<file path="src/rtl/exec_unit_mc.sv">
// -----------------------------------------------------------------------------
// exec_unit_mc
//   Multi-cycle execution unit: NUM_REGS general registers, an ACC_WIDTH
//   accumulator, a valid/ready instruction handshake, iterative shift-by-N
//   (SHL/SHR) and iterative shift-add multiply (MUL).
//
// Ports
//   clk          system clock, rising edge
//   reset        asynchronous, active-high reset
//   instr_valid  instruction present on opcode/rs/imm
//   instr_ready  unit can accept (high only in IDLE)
//   opcode       operation code
//   rs           source/destination register index
//   imm          immediate / shift amount / multiplier
//   cpu_out      registered output value (written by OUT)
//   out_valid    one-cycle pulse when cpu_out is updated
//   skip_next    one-cycle pulse asking fetch to skip the next instruction
//   zero         combinational: accumulator == 0
//   overflow     registered carry/borrow of the last ADD/SUB/MUL
//
// Build option
//   EXEC_SAT_EN  when defined, ADD saturates to all-ones on carry and SUB
//                saturates to zero on borrow; overflow still reports the cause.
// -----------------------------------------------------------------------------
module exec_unit_mc #(
    parameter int DATA_WIDTH = 4,
    parameter int ACC_WIDTH  = 8,
    parameter int NUM_REGS   = 4,
    parameter int REG_IDX_W  = 2
) (
    input  logic                  clk,
    input  logic                  reset,
    input  logic                  instr_valid,
    output logic                  instr_ready,
    input  logic [3:0]            opcode,
    input  logic [REG_IDX_W-1:0]  rs,
    input  logic [DATA_WIDTH-1:0] imm,
    output logic [ACC_WIDTH-1:0]  cpu_out,
    output logic                  out_valid,
    output logic                  skip_next,
    output logic                  zero,
    output logic                  overflow
);

    typedef enum logic [1:0] {S_IDLE, S_SHIFT, S_MUL} state_t;

    typedef enum logic [3:0] {
        OP_NOP  = 4'h0, OP_LDI = 4'h1, OP_ADD = 4'h2, OP_SUB  = 4'h3,
        OP_AND  = 4'h4, OP_OR  = 4'h5, OP_XOR = 4'h6, OP_INV  = 4'h7,
        OP_CLR  = 4'h8, OP_SHL = 4'h9, OP_SHR = 4'hA, OP_MUL  = 4'hB,
        OP_OUT  = 4'hC, OP_SNZ = 4'hD, OP_MOVA = 4'hE, OP_RSV = 4'hF
    } op_t;

    // Wide enough for any imm shift count and for the value DATA_WIDTH.
    localparam int CNT_W = DATA_WIDTH;

    state_t                  state_q, state_d;
    logic [DATA_WIDTH-1:0]   regs_q [NUM_REGS];
    logic [DATA_WIDTH-1:0]   regs_d [NUM_REGS];
    logic [ACC_WIDTH-1:0]    acc_q, acc_d;
    logic [ACC_WIDTH-1:0]    cpu_out_q, cpu_out_d;
    logic                    out_valid_q, out_valid_d;
    logic                    skip_q, skip_d;
    logic                    ovf_q, ovf_d;
    logic [CNT_W-1:0]        cnt_q, cnt_d;
    logic                    dir_left_q, dir_left_d;
    logic [ACC_WIDTH-1:0]    mcand_q, mcand_d;
    logic [DATA_WIDTH-1:0]   mplier_q, mplier_d;

    logic                    accept;
    logic [ACC_WIDTH-1:0]    operand;
    logic [ACC_WIDTH:0]      sum;
    logic [ACC_WIDTH:0]      diff;

    assign accept  = instr_valid && (state_q == S_IDLE);
    assign operand = ACC_WIDTH'(regs_q[rs]);
    assign sum     = {1'b0, acc_q} + {1'b0, operand};
    assign diff    = {1'b0, acc_q} - {1'b0, operand};   // MSB is the borrow

    always_comb begin
        state_d     = state_q;
        regs_d      = regs_q;
        acc_d       = acc_q;
        cpu_out_d   = cpu_out_q;
        out_valid_d = 1'b0;
        skip_d      = 1'b0;
        ovf_d       = ovf_q;
        cnt_d       = cnt_q;
        dir_left_d  = dir_left_q;
        mcand_d     = mcand_q;
        mplier_d    = mplier_q;

        case (state_q)
            S_IDLE: begin
                if (accept) begin
                    case (op_t'(opcode))
                        OP_LDI: regs_d[rs] = imm;
                        OP_ADD: begin
                            ovf_d = sum[ACC_WIDTH];
`ifdef EXEC_SAT_EN
                            acc_d = sum[ACC_WIDTH] ? '1 : sum[ACC_WIDTH-1:0];
`else
                            acc_d = sum[ACC_WIDTH-1:0];
`endif
                        end
                        OP_SUB: begin
                            ovf_d = diff[ACC_WIDTH];
`ifdef EXEC_SAT_EN
                            acc_d = diff[ACC_WIDTH] ? '0 : diff[ACC_WIDTH-1:0];
`else
                            acc_d = diff[ACC_WIDTH-1:0];
`endif
                        end
                        OP_AND: acc_d = acc_q & operand;
                        OP_OR:  acc_d = acc_q | operand;
                        OP_XOR: acc_d = acc_q ^ operand;
                        OP_INV: acc_d = ~acc_q;
                        OP_CLR: begin
                            acc_d = '0;
                            ovf_d = 1'b0;
                        end
                        OP_SHL, OP_SHR: begin
                            // A zero count completes in the accept cycle.
                            dir_left_d = (op_t'(opcode) == OP_SHL);
                            cnt_d      = CNT_W'(imm);
                            if (imm != '0) state_d = S_SHIFT;
                        end
                        OP_MUL: begin
                            acc_d    = '0;
                            mcand_d  = operand;
                            mplier_d = imm;
                            cnt_d    = CNT_W'(DATA_WIDTH);
                            state_d  = S_MUL;
                        end
                        OP_OUT: begin
                            cpu_out_d   = acc_q;
                            out_valid_d = 1'b1;
                        end
                        OP_SNZ:  skip_d = (acc_q != '0);
                        OP_MOVA: regs_d[rs] = acc_q[DATA_WIDTH-1:0];
                        default: ;  // NOP and reserved opcode
                    endcase
                end
            end
            S_SHIFT: begin
                acc_d = dir_left_q ? (acc_q << 1) : (acc_q >> 1);
                cnt_d = cnt_q - CNT_W'(1);
                if (cnt_q == CNT_W'(1)) state_d = S_IDLE;
            end
            S_MUL: begin
                // mcand_q is kept pre-shifted, so it equals multiplicand << step.
                if (mplier_q[0]) acc_d = acc_q + mcand_q;
                mcand_d  = mcand_q << 1;
                mplier_d = mplier_q >> 1;
                cnt_d    = cnt_q - CNT_W'(1);
                if (cnt_q == CNT_W'(1)) begin
                    state_d = S_IDLE;
                    ovf_d   = 1'b0;
                end
            end
            default: state_d = S_IDLE;
        endcase
    end

    always_ff @(posedge clk or posedge reset) begin
        if (reset) begin
            state_q     <= S_IDLE;
            for (int unsigned i = 0; i < NUM_REGS; i++) regs_q[i] <= '0;
            acc_q       <= '0;
            cpu_out_q   <= '0;
            out_valid_q <= 1'b0;
            skip_q      <= 1'b0;
            ovf_q       <= 1'b0;
            cnt_q       <= '0;
            dir_left_q  <= 1'b0;
            mcand_q     <= '0;
            mplier_q    <= '0;
        end else begin
            state_q     <= state_d;
            regs_q      <= regs_d;
            acc_q       <= acc_d;
            cpu_out_q   <= cpu_out_d;
            out_valid_q <= out_valid_d;
            skip_q      <= skip_d;
            ovf_q       <= ovf_d;
            cnt_q       <= cnt_d;
            dir_left_q  <= dir_left_d;
            mcand_q     <= mcand_d;
            mplier_q    <= mplier_d;
        end
    end

    assign instr_ready = (state_q == S_IDLE);
    assign cpu_out     = cpu_out_q;
    assign out_valid   = out_valid_q;
    assign skip_next   = skip_q;
    assign overflow    = ovf_q;
    assign zero        = (acc_q == '0);

endmodule

</file>
<file path="config.mk">
export PLATFORM = asap7
export DESIGN_NAME = exec_unit_mc
export DESIGN_NICKNAME = d
export VERILOG_FILES = /design/src/rtl/exec_unit_mc.sv
export SDC_FILE = /design/constraint.sdc
export NUM_CORES = 1
export LEC_CHECK = 0
export BUFFER_PORTS_ARGS = -buffer_cell BUFx2_ASAP7_75t_R
export CORE_ASPECT_RATIO = 0.8
export CORE_UTILIZATION = 27
export CORNER = BC
export DETAILED_ROUTE_END_ITERATION = 6
export PLACE_DENSITY = 0.43
export SYNTH_ARGS = -nofsm -noshare
export SYNTH_HDL_FRONTEND = slang
export SYNTH_SLANG_ARGS = --single-unit
</file>
<file path="constraint.sdc">
# times in ps, capacitances in fF
create_clock -name clk -period 840 [get_ports clk]
set_input_delay 42 -clock clk [delete_from_list [all_inputs] [get_ports clk]]
set_output_delay 42 -clock clk [all_outputs]
set_load 2 [all_outputs]
</file>
==> impl_metrics.csv, run 1 <==
group,metric,value,unit
timing,rsz0062_at_grt,"no",
setup_path,startpoint,"acc_q[0]$_DFFE_PP0P_",
clocking,numClockSinks,54,
detailed_routing,drt_wl_total,1.56,mm
floorplanning,initial_core_util,27.3,%
synthesis,synth_area,62.5,um^2
pwr,leakage,35.0,nW
clocking,cts_resized,0,
synthesis,synth-async-reset-ratio,100,%
setup_path,crit_fanout,9,
setup_path,path_cells,"OR2x2 -> MAJx2 -> MAJx2 -> MAJx2 -> MAJx2 -> INVx1 -> FAx1 -> FAx1 -> XNOR2x2 -> XNOR2x2 -> AO32x1 -> INVx1 -> AND3x1 -> AO21x1 -> AOI21x1",
clocking,insertion_delay,48,ps
setup_path,ff2ff_path_depth,15,
clocking,hold_buffers,0,
timing,slew_viol_final,0,
worst_hold_path,hp-class,"input port to flip-flop",
detailed_routing,ant_nets,0,
timing,hold_violations,0,
detailed_routing,drt-m2-wl,731,um
setup_path,cp-start-kind,"flip-flop",
setup_path,critPathBufInv,2,
clocking,cts_buffer_depth,2,
clocking,tritoncts,"done",
clocking,clkTransAtPathRegs,24,ps
global_routing,grt_use_total,6.49,%
cells_and_area,drive_gt1_share,30.2,%
clocking,cts_made_buffers,5,
floorplanning,core,229,um^2
setup_path,timing.rr.start,"acc_q[0]$_DFFE_PP0P_",
floorplanning,io_pins,26,
setup_path,timing.rr.end,"acc_q[7]$_DFFE_PP0P_",
synthesis,synth_top_cell_area_share,32.8,%
setup_path,path_depth,15,
cells_and_area,diodes,0,
worst_hold_path,min_to,"state_q[1]$_DFFE_PP0P_",
synthesis,yosysMostFrequentCell,"INVx1",
place,place.gp.congestion,0.557,
detailed_routing,dr_wl_m3,732,um
place,portBuffers,25,
synthesis,netlist_instances,481,
floorplanning,fp.dieH,15.6,um
detailed_routing,avgRoutedWirePerCell,2.45,um
synthesis,yosysSeqAreaShare,32.8,%
place,hpwlAfterDp,1.16,mm
clocking,cts_root_buf,"BUFx4",
detailed_routing,drcViolationCount,0,
synthesis,synthTopCellsByArea,"DFFASRHQNx1 (33%), NAND2x1 (7.6%), OA21x2 (7.5%)",
worst_hold_path,hold_path.startpoint,"instr_valid",
setup_path,slowest_delay,67,ps
timing,fin_setup_tns,0,ps
global_routing,overflow,0,
setup_path,crit_required,875,ps
timing,setup_violations,0,
setup_path,cp-end-kind,"flip-flop",
detailed_routing,drtIter0Drc,133,
timing,worstMarginPinSlew,152,ps
synthesis,yosys-top-cells-count,"INVx1 (59), DFFASRHQNx1 (54), NAND2x1 (54)",
timing,fin_crit,362,ps
clocking,cts_setup_buffers,0,
cells_and_area,syn2layout_area_growth,8.72,%
global_routing,grt_max_degree,55,
pwr,ir_worst_vdd,1130,uV
clocking,htree_levels,2,
synthesis,synth.largest_area_cell,"DFFASRHQNx1",
synthesis,ys_warn_count,1,
setup_path,cp_slowest_cell,"DFFASRHQNx1",
detailed_routing,viasPerCell,7.30,
setup_path,regToRegSetupSlack,478,ps
detailed_routing,dr_total_vias,4645,
timing,fin_skew,4.13,ps
floorplanning,die_area,297,um^2
detailed_routing,first_pass_iters,4,
flow_run,maxCapViolations,0,
global_routing,grt_pass1_vias,4284,
floorplanning,rows,50,
global_routing,grt_pass1_wl,2.41,mm
timing,max_freq,2760,MHz
synthesis,ys.flop_type,"DFFASRHQNx1",
setup_path,critPathTopFamily,"adder cells",
cells_and_area,fin_nets,555,
synthesis,synth-seq-cells,54,
pwr,cellPowerDensity,8940,nW/um^2
cells_and_area,final_core_util,29.7,%
detailed_routing,wl_m4,67,um
worst_hold_path,holdPathStages,2,
synthesis,ys_types,46,
synthesis,syn_avg_cell_area,0.130,um^2
timing,relSlewSlack,52.4,%
timing,period_share,43.1,%
floorplanning,fp.dieW,19.0,um
setup_path,critPathKind,"flip-flop to flip-flop",
setup_path,critPathArrivalTime,397,ps
setup_path,crit_top_cell,"MAJx2",
status,outcome,"finished, final reports clean",
[power breakdown]
part / leakage (nW) / total, mW / internal [mW] / switching [mW]
sequential: 6.32 / 0.206 / 0.150 / 0.0566
combinational: 27.9 / 0.342 / 0.177 / 0.164
clock: 0.756 / 0.0592 / 0.0243 / 0.0349
[cell type report]
class	count	area (um^2)
tie	54	2.36
sequential	54	20.5
inverter	62	2.78
clock inverter	2	0.190
timing repair buffer	26	1.91
fill	1112	161
clock buffer	6	0.744
multi-input combinational	332	36.6
tap	100	2.92
[metrics by stage]
step | instances | cell area, um^2 | hold slack [ps] | setup slack [ps] | power (mW)
final | 636 | 68.0 | 13.8 | 478 | 0.607
after global routing | 636 | 68.0 | 12.2 | 467 | 0.633
after CTS | 636 | 68.0 | 12.9 | 477 | 0.612
after detailed placement | 628 | 67.0 | 39.6 | 483 | 0.552
after global placement | 628 | 67.0 | 39.2 | 485 | 0.550
after floorplan | 534 | 64.8 | 37.7 | 500 | 0.511
[state kept, by name, indices dropped and copies added, names as in the netlist]
signal and count:
cnt_q 4, cpu_out 8, skip_next 1, dir_left_q 1
overflow 1, out_valid 1, acc_q 8, mplier_q 4
regs_q 16, state_q 2, mcand_q 8
[layout by cell type (no fill, tap or decap), types with 3 or more instances in the layout]
master,instances
OA22x2,3
AND4x1,5
AND2x2,16
MAJx2,6
XNOR2x2,11
AOI21x1,13
AO32x1,10
AO211x2,3
OAI21x1,10
FAx1,7
INVx1,59
OA21x2,46
NOR3x1,3
OR4x1,7
NOR2x1,12
OR2x2,8
BUFx4,5
AND3x1,20
OA31x2,3
OR3x1,18
AO21x1,27
AOI211x1,3
OA211x2,20
OAI22x1,5
TIEHIx1,54
BUFx2,25
NAND2x1,54
AO221x1,7
DFFASRHQNx1,54
[layer usage]
| metal | GRT usage [%] | share of wire, % | vias to the layer above |
|---|---|---|---|
| M7 | 0 | 0 | - |
| M6 | 0 | 0 | 0 |
| M5 | 1.29 | 1.6 | 0 |
| M4 | 1.30 | 4.3 | 21 |
| M3 | 12.5 | 47 | 170 |
| M2 | 16.5 | 47 | 2748 |
| M1 | - | - | 1706 |
[logic make-up after synthesis]
| kind of cell | share of synthesized area, % |
|---|---|
| compound gates | 29.6 |
| other cells | 0.0700 |
| buf+inv | 8.65 |
| xor+xnor | 3.62 |
| simple gates | 21.7 |
| fa+ha+maj | 3.55 |
| flops | 32.8 |
[how the worst max path moves through the flow]
stage / to
3_3_place_gp: acc_q[7]$_DFFE_PP0P_
6_report: acc_q[7]$_DFFE_PP0P_
5_1_grt: acc_q[7]$_DFFE_PP0P_
2_1_floorplan: acc_q[7]$_DFFE_PP0P_
3_5_place_dp: acc_q[7]$_DFFE_PP0P_
4_1_cts: acc_q[7]$_DFFE_PP0P_
[worst register-to-register path: stages, from the launching register on]
cell and delay, ps:
DFFASRHQNx1 67, OR2x2 31, MAJx2 22, MAJx2 22
MAJx2 21, MAJx2 20, INVx1 9, FAx1 18
FAx1 24, XNOR2x2 29, XNOR2x2 20, AO32x1 17
INVx1 9, AND3x1 14, AO21x1 17, AOI21x1 9
No activity file was read; power rests on OpenSTA's default activity.
==> run 2: changes to the inputs <==
==> constraint.sdc (replaced) <==
# times in ps, capacitances in fF
create_clock -name clk -period 360 [get_ports clk]
set_input_delay 18 -clock clk [delete_from_list [all_inputs] [get_ports clk]]
set_output_delay 18 -clock clk [all_outputs]
set_load 2 [all_outputs]
==> run 2 against run 1 <==
- clock skew grew 1.8 ps
- core utilization grew 0.25 points
- clock-buffer cell count shrank 1
- final area grew 0.84%
- sequential share of layout area shrank 0.25 points
- combinational power grew 150%
- non-clock buffer count grew 9
- die area is the same
- sequential cell count is the same
- critical path depth is the same
- clock power grew 100%
- largest power group unchanged
==> impl_metrics.csv, run 2 (synthesis results as in run 1) <==
group,metric,value,unit
place,hpwlAfterDp,1.13,mm
floorplanning,fp.dieW,19.0,um
cells_and_area,drive_gt1_share,31.4,%
setup_path,crit_top_cell,"MAJx2",
cells_and_area,mostFrequentLayoutCell,"INVx1",
setup_path,timing.rr.start,"mcand_q[0]$_DFFE_PP0P_",
setup_path,cp_slowest_cell,"DFFASRHQNx1",
setup_path,critPathKind,"flip-flop to flip-flop",
detailed_routing,dr_total_vias,4708,
global_routing,grt_use_total,6.39,%
cells_and_area,fin_nets,564,
setup_path,cp-end-kind,"flip-flop",
pwr,ir_worst_vdd,3840,uV
timing,fin_crit,333,ps
cells_and_area,syn2layout_area_growth,9.63,%
cells_and_area,top_register,"regs_q",
global_routing,grt_pass1_vias,4267,
pwr,cellPowerDensity,20600,nW/um^2
global_routing,overflow,0,
setup_path,path_depth,15,
global_routing,grt_pass1_wl,2.38,mm
status,outcome,"finished, final reports clean",
clocking,cts_root_buf,"BUFx4",
setup_path,path_cells,"OR2x2 -> MAJx2 -> MAJx2 -> MAJx2 -> MAJx2 -> INVx1 -> FAx1 -> FAx1 -> XNOR2x2 -> XNOR2x2 -> AO32x1 -> INVx1 -> AND3x1 -> AO21x1 -> AOI21x1",
place,placed_area,67.5,um^2
detailed_routing,avgRoutedWirePerCell,2.39,um
setup_path,slowest_delay,49,ps
clocking,numClockSinks,54,
clocking,cts_resized,0,
detailed_routing,ant_nets,0,
timing,period_share,92.6,%
timing,rsz0062_at_grt,"no",
setup_path,critPathTopFamily,"adder cells",
setup_path,ff2ff_path_depth,15,
cells_and_area,final_cell_mix,"INVx1 (59), NAND2x1 (54), DFFASRHQNx1 (54), TIEHIx1 (54), OA21x2 (46)",
timing,fin_skew,5.96,ps
clocking,cts_made_buffers,5,
floorplanning,fp.dieH,15.6,um
cells_and_area,largest_register_ffs,16,
timing,hold_violations,0,
setup_path,critPathBufInv,2,
detailed_routing,drcViolationCount,0,
worst_hold_path,hp-class,"input port to flip-flop",
detailed_routing,first_pass_iters,4,
setup_path,cp-start-kind,"flip-flop",
floorplanning,core,229,um^2
timing,setup_violations,0,
detailed_routing,drt_wl_total,1.54,mm
setup_path,startpoint,"mcand_q[0]$_DFFE_PP0P_",
place,place.gp.congestion,0.557,
flow_run,maxCapViolations,0,
setup_path,crit_fanout,3,
global_routing,grt_max_degree,55,
timing,fin_setup_tns,0,ps
setup_path,crit_path_end,"acc_q[7]$_DFFE_PP0P_",
setup_path,timing.rr.end,"acc_q[7]$_DFFE_PP0P_",
timing,worstMarginPinSlew,139,ps
cells_and_area,final_area,68.5,um^2
floorplanning,initial_core_util,27.3,%
detailed_routing,drtIter0Drc,152,
cells_and_area,diodes,0,
setup_path,critPathArrivalTime,368,ps
clocking,clkTransAtPathRegs,23,ps
timing,slew_viol_final,0,
clocking,cts_buffer_depth,2,
setup_path,regToRegSetupSlack,27,ps
timing,max_freq,3000,MHz
worst_hold_path,hold_path.startpoint,"imm[0]",
clocking,insertion_delay,50,ps
timing,relSlewSlack,56.5,%
clocking,tritoncts,"done",
floorplanning,io_pins,26,
clocking,htree_levels,2,
pwr,leakage,35.4,nW
place,portBuffers,25,
detailed_routing,viasPerCell,7.30,
setup_path,crit_required,395,ps
floorplanning,die_area,297,um^2
floorplanning,rows,50,
## run 2: cell types whose count changed in the layout (fill, tap and decap cells not counted)
cell	before	now
BUFx3	1	7
INVx4	2	3
INVx3	0	1
BUFx2	25	28
INVx5	1	0
BUFx12	1	0
## run 2: routing by layer
metal	up-vias	wire length, um	GRT usage, %
M1	1725	-	-
M2	2746	683	15.7
M3	210	731	12.3
M4	27	95	1.77
M5	0	28	1.35
M6	0	0	0
M7	-	0	0
## run 2: worst min-delay path by stage
stage	end	slack, ps	cells past startpoint
after floorplan	state_q[1]$_DFFE_PP0P_	23	1
after CTS	state_q[1]$_DFFE_PP0P_	0.5	3
after detailed placement	mplier_q[1]$_DFFE_PP0P_	40	1
final	cnt_q[0]$_DFFE_PP0P_	4	4
after global routing	mplier_q[0]$_DFFE_PP0P_	2	4
after global placement	mplier_q[1]$_DFFE_PP0P_	39	1
## run 2: final cells by class
class                   count  area [um^2]
fillers                  1103          160
multi-input cells         332         36.6
flip-flops and latches     54         20.5
well taps                 100         2.92
inverters                  62         2.78
repair buffers             35         2.65
tie cells                  54         2.36
clock buffers               5        0.510
clock inverters             3        0.248
## run 2: where the power goes
group	internal (mW)	switching (mW)	total [mW]
Combinational	0.425	0.420	0.845
Sequential	0.349	0.0976	0.447
Clock	0.0389	0.0815	0.120
Total	0.813	0.599	1.41
## run 2: worst min-delay path: stages
cell and delay [ps]:
BUFx2 13, INVx1 8, OA211x2 19, AOI211x1 6
## run 2: timing repair
action	in CTS	in global routing
setup buffers	0	0
hold endpoints to repair	3	1
hold buffers	2	1
## run 2: stage by stage
stage | setup slack [ps] | hold WS (ps) | utilization (%) | power, mW | instances
6_report | 26.6 | 3.52 | 29.9 | 1.41 | 645
5_1_grt | 15.6 | 2.33 | 29.9 | 1.47 | 645
4_1_cts | 25.5 | 0.473 | 29.9 | 1.42 | 644
3_5_place_dp | 28.6 | 39.6 | 29.5 | 1.30 | 634
3_3_place_gp | 30.0 | 39.2 | 29.5 | 1.30 | 634
2_1_floorplan | 20.0 | 22.5 | - | 1.19 | 534
==> run 3: changes to the inputs <==
--- a/config.mk
+++ b/config.mk
@@ -7,10 +7,11 @@
 export LEC_CHECK = 0
 export BUFFER_PORTS_ARGS = -buffer_cell BUFx2_ASAP7_75t_R
 export CORE_ASPECT_RATIO = 0.8
-export CORE_UTILIZATION = 27
+export CORE_UTILIZATION = 33
 export CORNER = BC
 export DETAILED_ROUTE_END_ITERATION = 6
-export PLACE_DENSITY = 0.43
+export PLACE_DENSITY = 0.5
 export SYNTH_ARGS = -nofsm -noshare
 export SYNTH_HDL_FRONTEND = slang
 export SYNTH_SLANG_ARGS = --single-unit
+export TNS_END_PERCENT = 30
==> run 3 against run 2 <==
- critical path depth did not move
- clock-buffer cell count rose by 1
- largest cell class unchanged
- cell count fell by 1.7%
- via count fell by 0.15%
- first-iteration DRC count fell by 42%
- non-clock buffer count fell by 1
- clock power rose by 6%
- clock skew fell by 1.5 ps
- global-route usage rose by 0.69 points
- power rose by 0.44%
- critical path type unchanged
- die area fell by 16%
==> impl_metrics.csv, run 3 (synthesis results as in run 1) <==
group,metric,value,unit
status,outcome,"finished, final reports clean",
timing,fin_crit,336,ps
timing,rsz0062_at_grt,"no",
cells_and_area,mostFrequentLayoutCell,"INVx1",
setup_path,critPathKind,"flip-flop to flip-flop",
cells_and_area,nFillCells,939,
worst_hold_path,hp-class,"input port to flip-flop",
detailed_routing,drt-m2-wl,645,um
clocking,tritoncts,"done",
worst_hold_path,min_to,"state_q[1]$_DFFE_PP0P_",
global_routing,grt_max_degree,30,
timing,period_share,93.3,%
setup_path,timing.rr.end,"acc_q[7]$_DFFE_PP0P_",
pwr,report.power.total,1.42,mW
detailed_routing,ant_nets,0,
clocking,cts_made_buffers,5,
clocking,cts_resized,0,
setup_path,crit_required,394,ps
timing,max_freq,2980,MHz
global_routing,grt_use_total,7.08,%
flow_run,maxCapViolations,0,
detailed_routing,top_layer,"M5",
clocking,cts_buffer_depth,2,
timing,fin_skew,4.45,ps
detailed_routing,dr_total_vias,4701,
global_routing,overflow,0,
clocking,htree_levels,2,
cells_and_area,final_cell_mix,"INVx1 (59), NAND2x1 (54), DFFASRHQNx1 (54), TIEHIx1 (54), OA21x2 (46)",
clocking,hold_buffers,2,
place,hpwlAfterDp,1.09,mm
setup_path,crit_top_cell,"MAJx2",
pwr,leakage,35.4,nW
floorplanning,initial_core_util,33.5,%
detailed_routing,viasPerCell,7.41,
setup_path,path_cells,"OR2x2 -> MAJx2 -> MAJx2 -> MAJx2 -> MAJx2 -> INVx1 -> FAx1 -> FAx1 -> XNOR2x2 -> XNOR2x2 -> AO32x1 -> INVx1 -> AND3x1 -> AO21x1 -> AOI21x1",
timing,relSlewSlack,41.7,%
clocking,cts_setup_buffers,0,
detailed_routing,dr_wl_m3,689,um
clocking,cts_root_buf,"BUFx4",
floorplanning,fp.dieW,17.4,um
floorplanning,rows,45,
detailed_routing,avgRoutedWirePerCell,2.28,um
floorplanning,fp.dieH,14.3,um
cells_and_area,final_area,68.2,um^2
detailed_routing,first_pass_iters,4,
detailed_routing,drtIter0Drc,88,
setup_path,cp_slowest_cell,"DFFASRHQNx1",
pwr,ir_worst_vdd,4610,uV
global_routing,grt_pass1_wl,2.25,mm
cells_and_area,top_register,"regs_q",
timing,worstMarginPinSlew,186,ps
place,place_ws,28.1,ps
timing,hold_violations,0,
setup_path,crit_fanout,3,
cells_and_area,diodes,0,
worst_hold_path,holdPathStages,3,
timing,slew_viol_final,0,
cells_and_area,syn2layout_area_growth,9.17,%
setup_path,cp-start-kind,"flip-flop",
timing,fin_setup_tns,0,ps
worst_hold_path,hold_path.startpoint,"instr_valid",
cells_and_area,fin_nets,563,
clocking,numClockSinks,54,
setup_path,ff2ff_path_depth,15,
timing,setup_violations,0,
global_routing,grt_pass1_vias,4119,
cells_and_area,final_core_util,36.6,%
pwr,cellPowerDensity,20800,nW/um^2
detailed_routing,drcViolationCount,0,
floorplanning,core,186,um^2
setup_path,critPathArrivalTime,370,ps
setup_path,cp-end-kind,"flip-flop",
place,placed_area,67.3,um^2
clocking,insertion_delay,48,ps
cells_and_area,drive_gt1_share,31.3,%
floorplanning,io_pins,26,
detailed_routing,wl_m4,85,um
cells_and_area,largest_register_ffs,16,
place,portBuffers,25,
place,place.gp.congestion,0.562,
setup_path,slowest_delay,50,ps
setup_path,timing.rr.start,"mcand_q[0]$_DFFE_PP0P_",
floorplanning,die_area,249,um^2
detailed_routing,drt_wl_total,1.45,mm
clocking,clkTransAtPathRegs,23,ps
setup_path,regToRegSetupSlack,24,ps
timing,fin_ws,24.0,ps
[run 3: changes by cell type in the layout (fill, tap and decap cells not counted)]
cell,delta
BUFx2,-1
BUFx8,+1
INVx3,+1
INVx4,-2
[run 3: layout make-up]
type	count	area, um^2	area share, %
tie cells	54	2.36	3.46
clock inverters	2	0.146	0.214
clock buffers	6	0.685	1.00
multi-input cells	332	36.6	53.6
flip-flops and latches	54	20.5	30.0
well taps	90	2.62	3.85
inverters	62	2.78	4.08
repair buffers	34	2.58	3.78
[run 3: power breakdown]
part           switching, mW  total, mW  internal [mW]
clock                 0.0782      0.127         0.0493
sequential            0.0973      0.446          0.349
combinational          0.419      0.845          0.425
total                  0.595       1.42          0.824
[run 3: worst max path at each step]
| stage | start | cells after the start | slack, ps | endpoint |
|---|---|---|---|---|
| after floorplan | acc_q[1]$_DFFE_PP0P_ | 15 | 20 | acc_q[7]$_DFFE_PP0P_ |
| after CTS | mcand_q[0]$_DFFE_PP0P_ | 15 | 24 | acc_q[7]$_DFFE_PP0P_ |
| after detailed placement | mcand_q[0]$_DFFE_PP0P_ | 15 | 28 | acc_q[7]$_DFFE_PP0P_ |
| final | mcand_q[0]$_DFFE_PP0P_ | 15 | 24 | acc_q[7]$_DFFE_PP0P_ |
| after global placement | mcand_q[0]$_DFFE_PP0P_ | 15 | 31 | acc_q[7]$_DFFE_PP0P_ |
| after global routing | mcand_q[0]$_DFFE_PP0P_ | 15 | 13 | acc_q[7]$_DFFE_PP0P_ |
[run 3: critical path, delay by kind of cell (launching register included)]
kind | cells | cell delay, ps
AO/OA/AOI/OAI | 3 | 44
adder cells (fa/ha/maj) | 6 | 123
flip-flops | 1 | 50
XOR/XNOR | 2 | 49
AND/OR/NAND/NOR | 2 | 37
buffers and inverters | 2 | 19
[run 3: routing by layer]
metal / track usage [%] / vias up
M4: 1.62 / 22
M6: 0 / 0
M5: 1.38 / 0
M3: 13.4 / 215
M1: - / 1726
M7: 0 / -
M2: 18.1 / 2738
[run 3: per-stage QoR]
| stage | instances | hold slack (ps) |
|---|---|---|
| floorplan | 534 | 22.5 |
| global placement | 624 | 39.1 |
| detailed placement | 624 | 39.5 |
| CTS | 634 | 1.39 |
| global route | 634 | 1.00 |
| finish | 634 | 2.48 |
